--- src/rtl/instr_fetch_pkg.sv ---
// instr_fetch_pkg: fetch-stage state encoding and shared defaults
package instr_fetch_pkg;
  typedef enum logic [1:0] {IDLE = 2'd0, REQ = 2'd1, HOLD = 2'd2, ERR = 2'd3} state_t;
  localparam int PC_INC_DEFAULT = 1;
  localparam int OPC_W = 2;
endpackage

--- src/rtl/instr_fetch_if.sv ---
// instr_fetch_if: instruction-memory, decode/control and PC signals of the fetch stage
interface instr_fetch_if #(parameter int AW = 8, parameter int IW = 16);
  logic imem_req;
  logic [AW-1:0] imem_addr;
  logic imem_ack;
  logic [IW-1:0] imem_rdata;
  logic [IW-1:0] instr;
  logic instr_valid;
  logic instr_ready;
  logic pc_src;
  logic [AW-1:0] branch_offset;
  logic [AW-1:0] pc;
  logic fetch_err;
  modport master (
    output imem_req, imem_addr, instr, instr_valid, pc, fetch_err,
    input imem_ack, imem_rdata, instr_ready, pc_src, branch_offset
  );
  modport slave (
    input imem_req, imem_addr, instr, instr_valid, pc, fetch_err,
    output imem_ack, imem_rdata, instr_ready, pc_src, branch_offset
  );
endinterface

--- src/rtl/instr_fetch_pc_next_logic.sv ---
// instr_fetch_pc_next_logic: next-PC select, sequential step or two's-complement branch, modulo 2^AW
module instr_fetch_pc_next_logic import instr_fetch_pkg::*; #(
  parameter int AW = 8,
  parameter int PC_INC = PC_INC_DEFAULT
) (
  input  logic [AW-1:0] pc,
  input  logic          pc_src,
  input  logic [AW-1:0] branch_offset,
  output logic [AW-1:0] pc_next
);
  assign pc_next = pc + (pc_src ? branch_offset : AW'(PC_INC));
endmodule

--- src/rtl/instr_fetch.sv ---
// instr_fetch: owns the PC, fetches over req/ack and holds the instruction until the core commits it
module instr_fetch import instr_fetch_pkg::*; #(
  parameter int AW = 8,
  parameter int IW = 16,
  parameter int RESET_PC = 0,
  parameter int PC_INC = PC_INC_DEFAULT,
  parameter int TIMEOUT = 15
) (
  input logic clk,
  input logic rst,
  instr_fetch_if.master bus
);
  state_t state, state_n;
  logic [AW-1:0] pc, pc_next;
  logic [IW-1:0] instr;
  logic instr_valid, fetch_err;
  logic [7:0] cnt;
  logic ack, commit, expire;
  assign ack = state == REQ && bus.imem_ack;
  assign commit = state == HOLD && bus.instr_ready;
  assign expire = state == REQ && !bus.imem_ack && cnt == 8'(TIMEOUT - 1);
  instr_fetch_pc_next_logic #(.AW(AW), .PC_INC(PC_INC)) u_pc_next (
    .pc(pc),
    .pc_src(bus.pc_src),
    .branch_offset(bus.branch_offset),
    .pc_next(pc_next)
  );
  // state register
  always_ff @(posedge clk) state <= rst ? IDLE : state_n;
  // next state: an ack in the last allowed cycle beats the timeout
  always_comb begin
    state_n = state;
    state_n = state == IDLE ? REQ : ack ? HOLD : expire ? ERR : commit ? REQ : state;
  end
  // PC, instruction register, wait counter and sticky error
  always_ff @(posedge clk) begin
    if (rst) begin
      pc <= AW'(RESET_PC);
      instr <= '0;
      instr_valid <= 1'b0;
      fetch_err <= 1'b0;
      cnt <= '0;
    end else begin
      if (ack) begin
        instr <= bus.imem_rdata;
        instr_valid <= 1'b1;
        cnt <= '0;
      end else if (state == REQ) cnt <= cnt + 8'd1;
      if (expire) fetch_err <= 1'b1;
      if (commit) begin
        instr_valid <= 1'b0;
        pc <= pc_next;
      end
    end
  end
  assign bus.imem_req = state == REQ;
  assign bus.imem_addr = pc;
  assign bus.pc = pc;
  assign bus.instr = instr;
  assign bus.instr_valid = instr_valid;
  assign bus.fetch_err = fetch_err;
endmodule

--- src/flat_wrapper.sv ---
// flat-port wrapper written by rule: the top's interface ports become plain ports
module instr_fetch_flat import instr_fetch_pkg::*;
#(
  parameter int AW = 8,
  parameter int IW = 16,
  parameter int RESET_PC = 0,
  parameter int PC_INC = PC_INC_DEFAULT,
  parameter int TIMEOUT = 15
)
  (clk, rst, bus_imem_req, bus_imem_addr, bus_instr, bus_instr_valid, bus_pc, bus_fetch_err, bus_imem_ack, bus_imem_rdata, bus_instr_ready, bus_pc_src, bus_branch_offset);
  instr_fetch_if #(.AW(AW), .IW(IW)) bus_i ();
  input logic clk;
  input logic rst;
  output wire logic [$bits(bus_i.imem_req)-1:0] bus_imem_req;
  output wire logic [$bits(bus_i.imem_addr)-1:0] bus_imem_addr;
  output wire logic [$bits(bus_i.instr)-1:0] bus_instr;
  output wire logic [$bits(bus_i.instr_valid)-1:0] bus_instr_valid;
  output wire logic [$bits(bus_i.pc)-1:0] bus_pc;
  output wire logic [$bits(bus_i.fetch_err)-1:0] bus_fetch_err;
  input wire logic [$bits(bus_i.imem_ack)-1:0] bus_imem_ack;
  input wire logic [$bits(bus_i.imem_rdata)-1:0] bus_imem_rdata;
  input wire logic [$bits(bus_i.instr_ready)-1:0] bus_instr_ready;
  input wire logic [$bits(bus_i.pc_src)-1:0] bus_pc_src;
  input wire logic [$bits(bus_i.branch_offset)-1:0] bus_branch_offset;
  assign bus_imem_req = bus_i.imem_req;
  assign bus_imem_addr = bus_i.imem_addr;
  assign bus_instr = bus_i.instr;
  assign bus_instr_valid = bus_i.instr_valid;
  assign bus_pc = bus_i.pc;
  assign bus_fetch_err = bus_i.fetch_err;
  assign bus_i.imem_ack = bus_imem_ack;
  assign bus_i.imem_rdata = bus_imem_rdata;
  assign bus_i.instr_ready = bus_instr_ready;
  assign bus_i.pc_src = bus_pc_src;
  assign bus_i.branch_offset = bus_branch_offset;
  instr_fetch #(.AW(AW), .IW(IW), .RESET_PC(RESET_PC), .PC_INC(PC_INC), .TIMEOUT(TIMEOUT)) u_core (.clk(clk), .rst(rst), .bus(bus_i));
endmodule
--- config.mk ---
export PLATFORM = asap7
export DESIGN_NAME = instr_fetch_flat
export DESIGN_NICKNAME = d
export VERILOG_FILES = /design/src/rtl/instr_fetch_pkg.sv /design/src/rtl/instr_fetch_if.sv /design/src/rtl/instr_fetch_pc_next_logic.sv /design/src/rtl/instr_fetch.sv /design/src/flat_wrapper.sv
export SDC_FILE = /design/constraint.sdc
export NUM_CORES = 1
export LEC_CHECK = 0
export BUFFER_PORTS_ARGS = -buffer_cell BUFx2_ASAP7_75t_R
export CAP_MARGIN = 20
export CORE_MARGIN = 1.5
export CORE_UTILIZATION = 54
export CORNER = WC
export DETAILED_ROUTE_END_ITERATION = 16
export PLACE_DENSITY = 0.81
export SLEW_MARGIN = 20
export SYNTH_ARGS = -nofsm -noshare
export SYNTH_HDL_FRONTEND = slang
export SYNTH_SLANG_ARGS = --single-unit
--- constraint.sdc ---
# times in ps, capacitances in fF
create_clock -name clk -period 700 [get_ports clk]
set_input_delay 105 -clock clk [delete_from_list [all_inputs] [get_ports clk]]
set_output_delay 105 -clock clk [all_outputs]
set_load 1 [all_outputs]
Word level (Yosys, flattened, before mapping) --
Cells that the tools add are included.
Storage, ports and cells: register bits 36
Operators by class: $add $sub $neg 2, equal/unequal tests 3, multiplexer cells 5, reductions and logical operators 11
Operators with widths (count):
- $add A8 B1 Y8 const B | 1
- $add A8 B8 Y8 | 1
- $eq A8 B4 Y1 const B | 1
- $mux W8 | 1
- $mux W2 | 3
- $reduce_or A2 Y1 | 3
- $logic_and A1 B1 Y1 | 4
- $reduce_bool A4 Y1 | 1
- $reduce_bool A3 Y1 | 1
- $eq A2 B1 Y1 const B | 1
- $eq A2 B2 Y1 const B | 1
- $logic_not A2 Y1 | 1
- $logic_not A1 Y1 | 1
- $mux W1 | 1

Logic depth before layout (Yosys ltp) --
Gate-level depths: netlist of run 1.
depth after elaboration 6, depth in mapped cells 10, gate-level depth less buffers 10

Modules after synthesis --
A second synthesis of run 1 with hierarchy kept.
Unflattened totals: cell total of the unflattened synthesis 270, area total of the unflattened synthesis 32.776 µm²
Modules (own cells, without submodules):
- instr_fetch | cells an instance 198, times used 1, area each 24.801 µm², seq. area each 10.498 µm²
- instr_fetch_pc_next_logic | cells an instance 72, times used 1, area each 7.975 µm², seq. area each 0.000 µm²

Least setup slack after synthesis of run 1 --
No wires, ideal clock.
path kind input port to flip-flop, start point in bus_pc_src, end point reg u_core.pc[6] (netlist: u_core.bus.imem_addr[6]), library setup time 30.0 ps, buffers on the path 1, arrival 519.7 ps, slack 150.4 ps, required time 670.0 ps, stages on the path 10, path through BUFx4f NAND2x1 INVx1 FAx1 AO21x1 AO21x1 AOI221x1 OA31x2 OR5x1 OAI21x1
Between the ends: cells in the longest elaborated chain, start to end 2
RTL lines:
- start: declaration | line flat_wrapper.sv:23 | input wire logic [$bits(bus_i.pc_src)-1:0] bus_pc_src;
- $mux W8 | line instr_fetch_pc_next_logic.sv:11 | assign pc_next = pc + (pc_src ? branch_offset : AW'(PC_INC));
- $add A8 B8 Y8 | line instr_fetch_pc_next_logic.sv:11
- end signal: assignment | line instr_fetch.sv:38 | pc <= AW'(RESET_PC);
- end signal: assignment | line instr_fetch.sv:52 | pc <= pc_next;
- end: declaration | line instr_fetch.sv:14 | logic [AW-1:0] pc, pc_next;
No other way between the ends. A chain may end at the register's enable or synchronous reset.

Worst setup path after layout of run 1 --
start point reg u_core.pc[0] (netlist: u_core.bus.imem_addr[0]), end point reg u_core.pc[6] (netlist: u_core.bus.imem_addr[6])
Between the ends: cells in the longest elaborated chain, start to end 1
RTL lines (line):
- $add A8 B8 Y8 | instr_fetch_pc_next_logic.sv:11
No other way between the ends.

==> out/qor.yml, run 1 <==
worst_slew_pin_slew_ps: 205
dieArea_sq_um: 116
setup_violations: 0
cp_max_fo: 5
core_sq_um: 58.4
grt_max_degree: 24
intPower_uw: 76.8
yosysWarnings: 1
total_power_uw: 103
final_layout_size_suffix_gt1_share_pct: 42.5
outcome: "finished, final reports clean"
synth_seq_cells: 36
fmax_mhz: 1810
min_delay_path_depth: 2
seq_area_frac_synth_pct: 32.2
cts_tree: "done"
yosysMostFrequentCell: "BUFx2"
switching_power_uw: 25.9
gp_congestion: 0.537
num-nets-final: 337
synth_top_cell_by_area: "DFFHQNx1"
seqPwrFrac_pct: 50.0
regArea_sq_um: 10.5
r2r_end: "u_core.bus.imem_addr[6]$_SDFFE_PP0P_"
path_clk_slew_ps: 55
endpoint_kind: "flop"
ctsHoldBuffers: 0
min_path_type: "in -> reg"
hold_end: "u_core.bus.fetch_err$_SDFFE_PP0P_"
grt_pass1_vias: 2203
synth_top_area_share_pct: 32.2
rr_worst_depth: 10
r2r-start: "u_core.bus.imem_addr[0]$_SDFFE_PP0P_"
dp_hpwl_um: 481
final-hold-violation-count: 0
synth.area.top_cells: "DFFHQNx1, BUFx2, OA211x2"
num_vias: 2358
crit_type: "reg -> reg"
p_per_area_mw_per_mm2: 2800
drcViolationCount: 0
final_core_util_pct: 63.0
ff2ff_setup_slack_ps: 148
vdd_drop_max_v: 0.000850
synth_nets: 307
dr.pass1.iters: 4
clk_latency_ps: 78
initial_core_util_pct: 55.9
synth_area_per_cell_sq_um: 0.118
drt-vias-per-instance: 6.48
portBuffers: 63
die_y_um: 10.8
clock_sinks: 36
syn2layout_area_growth_pct: 12.7
cts_resized: 0
fp.dieW_um: 10.8
tns_ps: 0
pwr-share-clk_pct: 32.1
cp.arrival_ps: 609
grt_pass1_wl_um: 971
clockBufferDepth: 2
ant_nets: 0
netlist_area_sq_um: 32.6
grt_util_all_layers_pct: 6.49
cp.required_ps: 757
cap_violations: 0
synth_common_cells: "BUFx2, INVx1, DFFHQNx1"
wire_per_inst_um: 1.71
nFillCells: 339
p_comb_share_pct: 18.0
rsz0062_at_grt: "no"
finClkSkew_ps: 8.87
worstHoldStart: "rst"
cts_setup_buffers: 0
antennaDiodeCount: 0
fin_crit_ps: 552
ctsHtreeMaxLevel: 2
rows: 28
async_reset_ff_share_pct: 0
synth_cell_types: 36
cts_buffers: 5
multiInputGateArea_sq_um: 17.4
io-pin-count: 64
swShare_pct: 25.1
drt_wl_total_um: 623
clock-root-buffer: "BUFx2"
drt_iter0_drc: 29
maxSlewHeadroom_pct: 36.0
synth-main-ff-cell: "DFFHQNx1"
start_kind: "flop"
finalCritPeriodShare_pct: 78.9
maxSlewViolCount: 0
grt-ovfl-total: 0
synthCells: 277
p_leak_uw: 0.476
state kept, by name, indices dropped and copies added (netlist names):
| signal | flops |
|---|---|
| u_core.state | 2 |
| u_core.cnt | 8 |
| u_core.bus.fetch_err | 1 |
| u_core.bus.imem_addr | 8 |
| u_core.bus.instr_valid | 1 |
| u_core.bus.instr | 16 |
critical path: stages, from the launching register on:
cell      delay (ps)
DFFHQNx1          93
INVx1             35
OAI21x1           26
INVx1             27
FAx1              57
OR4x1             78
OA21x2            41
AO221x1           48
AND4x1            33
OR5x1             80
OAI21x1           15
cells by family (layout without fill, tap and decap cells):
logic type / Yosys count / after routing / synth area share [%]
buffers and inverters: 80 / 111 / 14.7
adders and majority gates: 2 / 2 / 1.03
xor gates and xnor gates: 9 / 9 / 4.51
and+or+nand+nor: 73 / 73 / 20.5
DFF: 36 / 36 / 32.2
AOI/OAI and AO/OA: 77 / 77 / 27.1
stage by stage:
step                setup WS [ps]  instance area [sq um]  cells  hold slack (ps)
finish                        148                   36.8    364             56.1
floorplan                     150                   32.6    277             76.5
global placement              111                   35.9    356             78.6
CTS                           150                   36.8    364             56.0
global route                  126                   36.8    364             51.1
detailed placement           99.5                   35.9    356             79.5
power groups by stage:
stage / registers (uW) / clock network (uW) / logic, uW
2_1_floorplan: 53.5 / 0 / 15.2
3_3_place_gp: 53.6 / 0 / 18.3
3_5_place_dp: 53.6 / 0 / 18.5
4_1_cts: 51.5 / 33.3 / 18.6
5_1_grt: 51.7 / 34.8 / 19.4
6_report: 51.5 / 33.1 / 18.5
how the worst max path moves through the flow:
stage,end,start,depth (start not counted)
after floorplan,u_core.bus.imem_addr[6]$_SDFFE_PP0P_,bus_pc_src,10
after global placement,u_core.bus.imem_addr[6]$_SDFFE_PP0P_,bus_pc_src,11
after detailed placement,u_core.bus.imem_addr[6]$_SDFFE_PP0P_,bus_pc_src,11
after CTS,u_core.bus.imem_addr[6]$_SDFFE_PP0P_,u_core.bus.imem_addr[0]$_SDFFE_PP0P_,10
after global routing,u_core.bus.imem_addr[6]$_SDFFE_PP0P_,u_core.bus.imem_addr[0]$_SDFFE_PP0P_,10
final,u_core.bus.imem_addr[6]$_SDFFE_PP0P_,u_core.bus.imem_addr[0]$_SDFFE_PP0P_,10
final cells by class:
cell class,instances,area share (%)
flip-flops and latches,36,28.5
inverters,39,4.72
clock buffers,8,2.42
multi-input cells,161,47.2
repair buffers,64,12.7
well taps,56,4.44
routing by layer:
metal | part of all wire [%] | GRT usage (%) | routed length [um]
M6 | 0 | 0 | 0
M3 | 45 | 12.0 | 281
M4 | 11 | 3.71 | 70
M2 | 37 | 13.6 | 233
M7 | 0 | 0 | 0
M5 | 6.1 | 2.55 | 38
cell usage in the layout, fill, tap and decap left out, types with 5 or more instances in the layout:
cell type,Yosys,layout
AO21x1,22,22
OA211x2,20,20
OR3x1,12,12
AOI21x1,5,5
BUFx2,39,69
AND3x1,17,17
XNOR2x2,5,5
OA21x2,8,8
NAND2x1,17,17
AND2x2,9,9
OR2x2,7,7
DFFHQNx1,36,36
INVx1,37,37
OAI21x1,9,9
(Power assumes the default switching activity.)
==> inputs of run 2 (changes only) <==
==> constraint.sdc (replaced) <==
# times in ps, capacitances in fF
create_clock -name clk -period 520 [get_ports clk]
set_input_delay 78 -clock clk [delete_from_list [all_inputs] [get_ports clk]]
set_output_delay 78 -clock clk [all_outputs]
set_load 1 [all_outputs]
==> run 2 against run 1 <==
- combinational power increased by 41%
- clock skew down 1.2 ps
- count of clock-buffer cells in the layout shrank 1
==> out/qor.yml, run 2 (synthesis gave the netlist of run 1 again) <==
cts_buffers: 5
registers.top_by_ff_count: "u_core.bus.instr"
dp_hpwl_um: 494
final_layout_size_suffix_gt1_share_pct: 46.6
clockBufferDepth: 2
rows: 28
ff2ff_setup_slack_ps: 6
num-nets-final: 355
min_path_type: "in -> reg"
p_per_area_mw_per_mm2: 3380
crit_start: "u_core.bus.imem_addr[0]$_SDFFE_PP0P_"
io-pin-count: 64
core_sq_um: 58.4
drt-vias-per-instance: 6.39
setup_violations: 0
gp_congestion: 0.544
final_cell_area_sq_um: 37.9
ant_nets: 0
cp.arrival_ps: 570
grt_util_all_layers_pct: 6.86
wire_per_inst_um: 1.66
maxSlewHeadroom_pct: 60.6
grt_max_degree: 21
crit_type: "reg -> reg"
worst_slew_pin_slew_ps: 126
vdd_drop_max_v: 0.000912
cap_violations: 0
rsz0062_at_grt: "yes"
drcViolationCount: 0
die_y_um: 10.8
dpl-instance-area_sq_um: 37.0
total_power_uw: 128
start_kind: "flop"
clock-root-buffer: "BUFx2"
r2r-start: "u_core.bus.imem_addr[0]$_SDFFE_PP0P_"
p_leak_uw: 0.500
outcome: "finished, final reports clean"
r2r_end: "u_core.bus.imem_addr[6]$_SDFFE_PP0P_"
swShare_pct: 27.4
finalCritPeriodShare_pct: 98.9
portBuffers: 63
fin_crit_ps: 514
antennaDiodeCount: 0
clk_latency_ps: 79
initial_core_util_pct: 55.9
largest_reg_flops: 16
cp_max_fo: 5
clock_sinks: 36
fmax_mhz: 1950
dieArea_sq_um: 116
num_vias: 2440
grt_pass1_wl_um: 1030
grt-ovfl-total: 0
drt_iter0_drc: 92
syn2layout_area_growth_pct: 16.3
crit_end: "u_core.bus.imem_addr[6]$_SDFFE_PP0P_"
layout_commonest_cell: "BUFx2"
fp.dieW_um: 10.8
grt_pass1_vias: 2374
drt_wl_total_um: 635
p_comb_share_pct: 20.2
final-hold-violation-count: 0
nFillCells: 330
cts_tree: "done"
switching_power_uw: 35.2
ctsHtreeMaxLevel: 2
endpoint_kind: "flop"
dr.pass1.iters: 4
pwr-share-clk_pct: 25.9
rr_worst_depth: 10
seqPwrFrac_pct: 53.9
finClkSkew_ps: 7.71
maxSlewViolCount: 0
intPower_uw: 92.7
final_cell_mix: "BUFx2, INVx1, DFFHQNx1"
path_clk_slew_ps: 54
cp.required_ps: 576
[run 2: changes by cell type in the layout (fill, tap and decap cells not counted), sizes merged]
cell / previous run / this run
INV: 39 / 40
BUF: 72 / 89
[run 2: worst min-delay path by stage]
stage	to	cells past startpoint	slack, ps	from
finish	u_core.bus.fetch_err$_SDFFE_PP0P_	2	31	rst
global route	u_core.bus.fetch_err$_SDFFE_PP0P_	2	29	rst
CTS	u_core.bus.fetch_err$_SDFFE_PP0P_	2	32	rst
detailed placement	u_core.bus.fetch_err$_SDFFE_PP0P_	1	80	u_core.bus.fetch_err$_SDFFE_PP0P_
global placement	u_core.bus.fetch_err$_SDFFE_PP0P_	1	79	u_core.bus.fetch_err$_SDFFE_PP0P_
floorplan	u_core.bus.fetch_err$_SDFFE_PP0P_	1	76	u_core.bus.fetch_err$_SDFFE_PP0P_
[run 2: worst max-delay path: stages (launching register included)]
cell and delay (ps):
DFFHQNx1 95, INVx2 22, OAI21x1 20, INVx1 21
FAx1 47, OR4x1 74, OA21x2 39, AO221x1 47
AND4x1 29, OR5x1 80, OAI21x1 16
[run 2: power groups by stage]
stage          combinational [uW]  clock (uW)  sequential [uW]
6_report                     26.0        33.2             69.2
5_1_grt                      27.5        35.2             69.4
4_1_cts                      26.0        33.4             69.2
3_5_place_dp                 25.8           0             72.0
3_3_place_gp                 25.6           0             71.9
2_1_floorplan                20.5           0             72.0
[run 2: metrics by stage]
| step | std cells | hold WS (ps) | util, % | setup WS (ps) | TNS, ps |
|---|---|---|---|---|---|
| floorplan | 277 | 76.5 | - | 2.50 | 0 |
| finish | 382 | 31.0 | 65.0 | 5.90 | 0 |
| CTS | 380 | 31.7 | 64.7 | -4.03 | -4.03 |
| global placement | 370 | 79.0 | 63.4 | -17.4 | -17.4 |
| detailed placement | 370 | 79.8 | 63.4 | -26.8 | -26.8 |
| global route | 382 | 28.8 | 65.0 | -11.6 | -11.6 |
[run 2: area by class of cell]
class	count	area, sq um	share of cell area [%]
multi-input cells	161	17.4	45.9
clock buffers	7	0.510	1.35
well taps	56	1.63	4.30
inverters	39	1.75	4.61
flip-flops and latches	36	10.5	27.7
clock inverters	1	0.102	0.269
repair buffers	82	6.02	15.9
[run 2: per-layer routing]
layer  GRT usage [%]  wire length [um]
M6                 0                 0
M5              2.58                31
M2              13.3               224
M7                 0                 0
M3              14.1               309
M4              3.42                69
[run 2: repair_timing]
item	CTS	global route
pin swaps	4	5
hold buffers	0	0
setup buffers	2	2
gates resized for setup	0	1
endpoints found under the setup margin	1	1
==> inputs of run 3 (changes only) <==
==> constraint.sdc (replaced) <==
# times in ps, capacitances in fF
create_clock -name clk -period 590 [get_ports clk]
set_input_delay 88.5 -clock clk [delete_from_list [all_inputs] [get_ports clk]]
set_output_delay 88.5 -clock clk [all_outputs]
set_load 1 [all_outputs]
==> run 3 against run 2 <==
- non-clock buffer count decreased by 16
- register-to-register slack improved by 26 ps
- core utilization shrank 2.1 points
- highest routed layer unchanged
- count of clock-buffer cells in the layout stayed put
- worst hold slack gained 12 ps
- via count down 3.0%
==> out/qor.yml, run 3 (synthesis gave the netlist of run 1 again) <==
setup_violations: 0
fp.dieW_um: 10.8
largest_reg_flops: 16
grt_max_degree: 24
die_y_um: 10.8
tns_ps: 0
registers.top_by_ff_count: "u_core.bus.instr"
p_leak_uw: 0.472
core_sq_um: 58.4
cts_resized: 0
syn2layout_area_growth_pct: 12.5
path_clk_slew_ps: 54
dpl-instance-area_sq_um: 36.0
clk_latency_ps: 78
clock-root-buffer: "BUFx2"
cts_setup_buffers: 0
drcViolationCount: 0
min_path_type: "in -> reg"
rsz0062_at_grt: "no"
io-pin-count: 64
clockBufferDepth: 2
grt-ovfl-total: 0
min_delay_path_depth: 2
routed-wl-m3_um: 291
m4_length_um: 66
cp.required_ps: 645
cp.arrival_ps: 613
initial_core_util_pct: 55.9
fin_crit_ps: 558
cpPeakStageDelay_ps: 94
rr_worst_depth: 10
cp_cell_sequence: "INVx1, OAI21x1, INVx1, FAx1, OR4x1, OA21x2, AO221x1, AND4x1, OR5x1, OAI21x1"
path_delay_family: "simple AND/OR/NAND/NOR gates"
outcome: "finished, final reports clean"
drt-vias-per-instance: 6.47
clock_sinks: 36
antennaDiodeCount: 0
placed_cells: 358
ctsHoldBuffers: 0
finalWorstSetupSlack_ps: 32.2
crit_end: "u_core.bus.imem_addr[6]$_SDFFE_PP0P_"
cap_violations: 0
path_depth: 10
gp_congestion: 0.548
worst_slew_pin_slew_ps: 206
crit_type: "reg -> reg"
num_vias: 2367
critical-path-slowest-cell: "DFFHQNx1"
drt_wl_total_um: 621
portBuffers: 63
cts_tree: "done"
dp_hpwl_um: 479
total_power_uw: 114
endpoint_kind: "flop"
drt_iter0_drc: 61
start_kind: "flop"
final_cells: 366
finClkSkew_ps: 7.74
ctsHtreeMaxLevel: 2
r2r-start: "u_core.bus.imem_addr[0]$_SDFFE_PP0P_"
cp_max_fo: 5
ff2ff_setup_slack_ps: 32
maxSlewViolCount: 0
num-nets-final: 339
ant_nets: 0
grt_pass1_wl_um: 1010
dr.pass1.iters: 3
m2Wirelength_um: 230
p_per_area_mw_per_mm2: 3110
maxSlewHeadroom_pct: 35.7
vdd_drop_max_v: 0.00136
cp_num_buf_inv: 2
finalCritPeriodShare_pct: 94.5
dieArea_sq_um: 116
final_cell_mix: "BUFx2, INVx1, DFFHQNx1"
final-hold-violation-count: 0
r2r_end: "u_core.bus.imem_addr[6]$_SDFFE_PP0P_"
wire_per_inst_um: 1.70
dp_slack_ps: 19.5
final_cell_area_sq_um: 36.7
layout_commonest_cell: "BUFx2"
fmax_mhz: 1790
crit_start: "u_core.bus.imem_addr[0]$_SDFFE_PP0P_"
cts_buffers: 5
grt_pass1_vias: 2295
rows: 28
final_layout_size_suffix_gt1_share_pct: 42.9
grt_util_all_layers_pct: 6.74
run 3: changes by cell type in the layout (fill, tap and decap cells not counted), sizes merged:
cell  delta
BUF     -16
run 3: layout make-up:
| class | count | area (sq um) |
|---|---|---|
| inverter | 39 | 1.74 |
| clock buffer | 7 | 0.598 |
| sequential | 36 | 10.5 |
| fill | 329 | 21.7 |
| tap | 56 | 1.63 |
| timing repair buffer | 66 | 4.81 |
| clock inverter | 1 | 0.0729 |
| multi-input combinational | 161 | 17.4 |
run 3: power by group:
part | switching, uW | internal [uW] | leakage (uW) | total (uW)
clock network | 19.0 | 12.1 | 0.00955 | 31.1
logic | 10.6 | 11.1 | 0.368 | 22.0
registers | 1.20 | 59.8 | 0.0948 | 61.1
run 3: how the worst min path moves through the flow:
stage | start | end | slack [ps]
CTS | rst | u_core.bus.fetch_err$_SDFFE_PP0P_ | 39
floorplan | u_core.bus.fetch_err$_SDFFE_PP0P_ | u_core.bus.fetch_err$_SDFFE_PP0P_ | 76
global placement | u_core.bus.fetch_err$_SDFFE_PP0P_ | u_core.bus.fetch_err$_SDFFE_PP0P_ | 79
global route | rst | u_core.bus.fetch_err$_SDFFE_PP0P_ | 35
detailed placement | u_core.bus.fetch_err$_SDFFE_PP0P_ | u_core.bus.fetch_err$_SDFFE_PP0P_ | 79
finish | rst | u_core.bus.fetch_err$_SDFFE_PP0P_ | 43
run 3: per-layer routing:
layer,GRT usage [%],vias to the layer above,share of wire (%)
M1,-,973,-
M2,13.5,1212,37
M3,13.4,143,47
M4,3.57,39,11
M5,2.44,0,5.2
M6,0,0,0
M7,0,-,0
run 3: per-stage QoR:
stage               hold slack [ps]  util (%)
finish                         42.5      62.9
global route                   35.5      62.9
CTS                            38.7      62.9
detailed placement             79.4      61.7
global placement               78.6      61.7
floorplan                      76.5         -
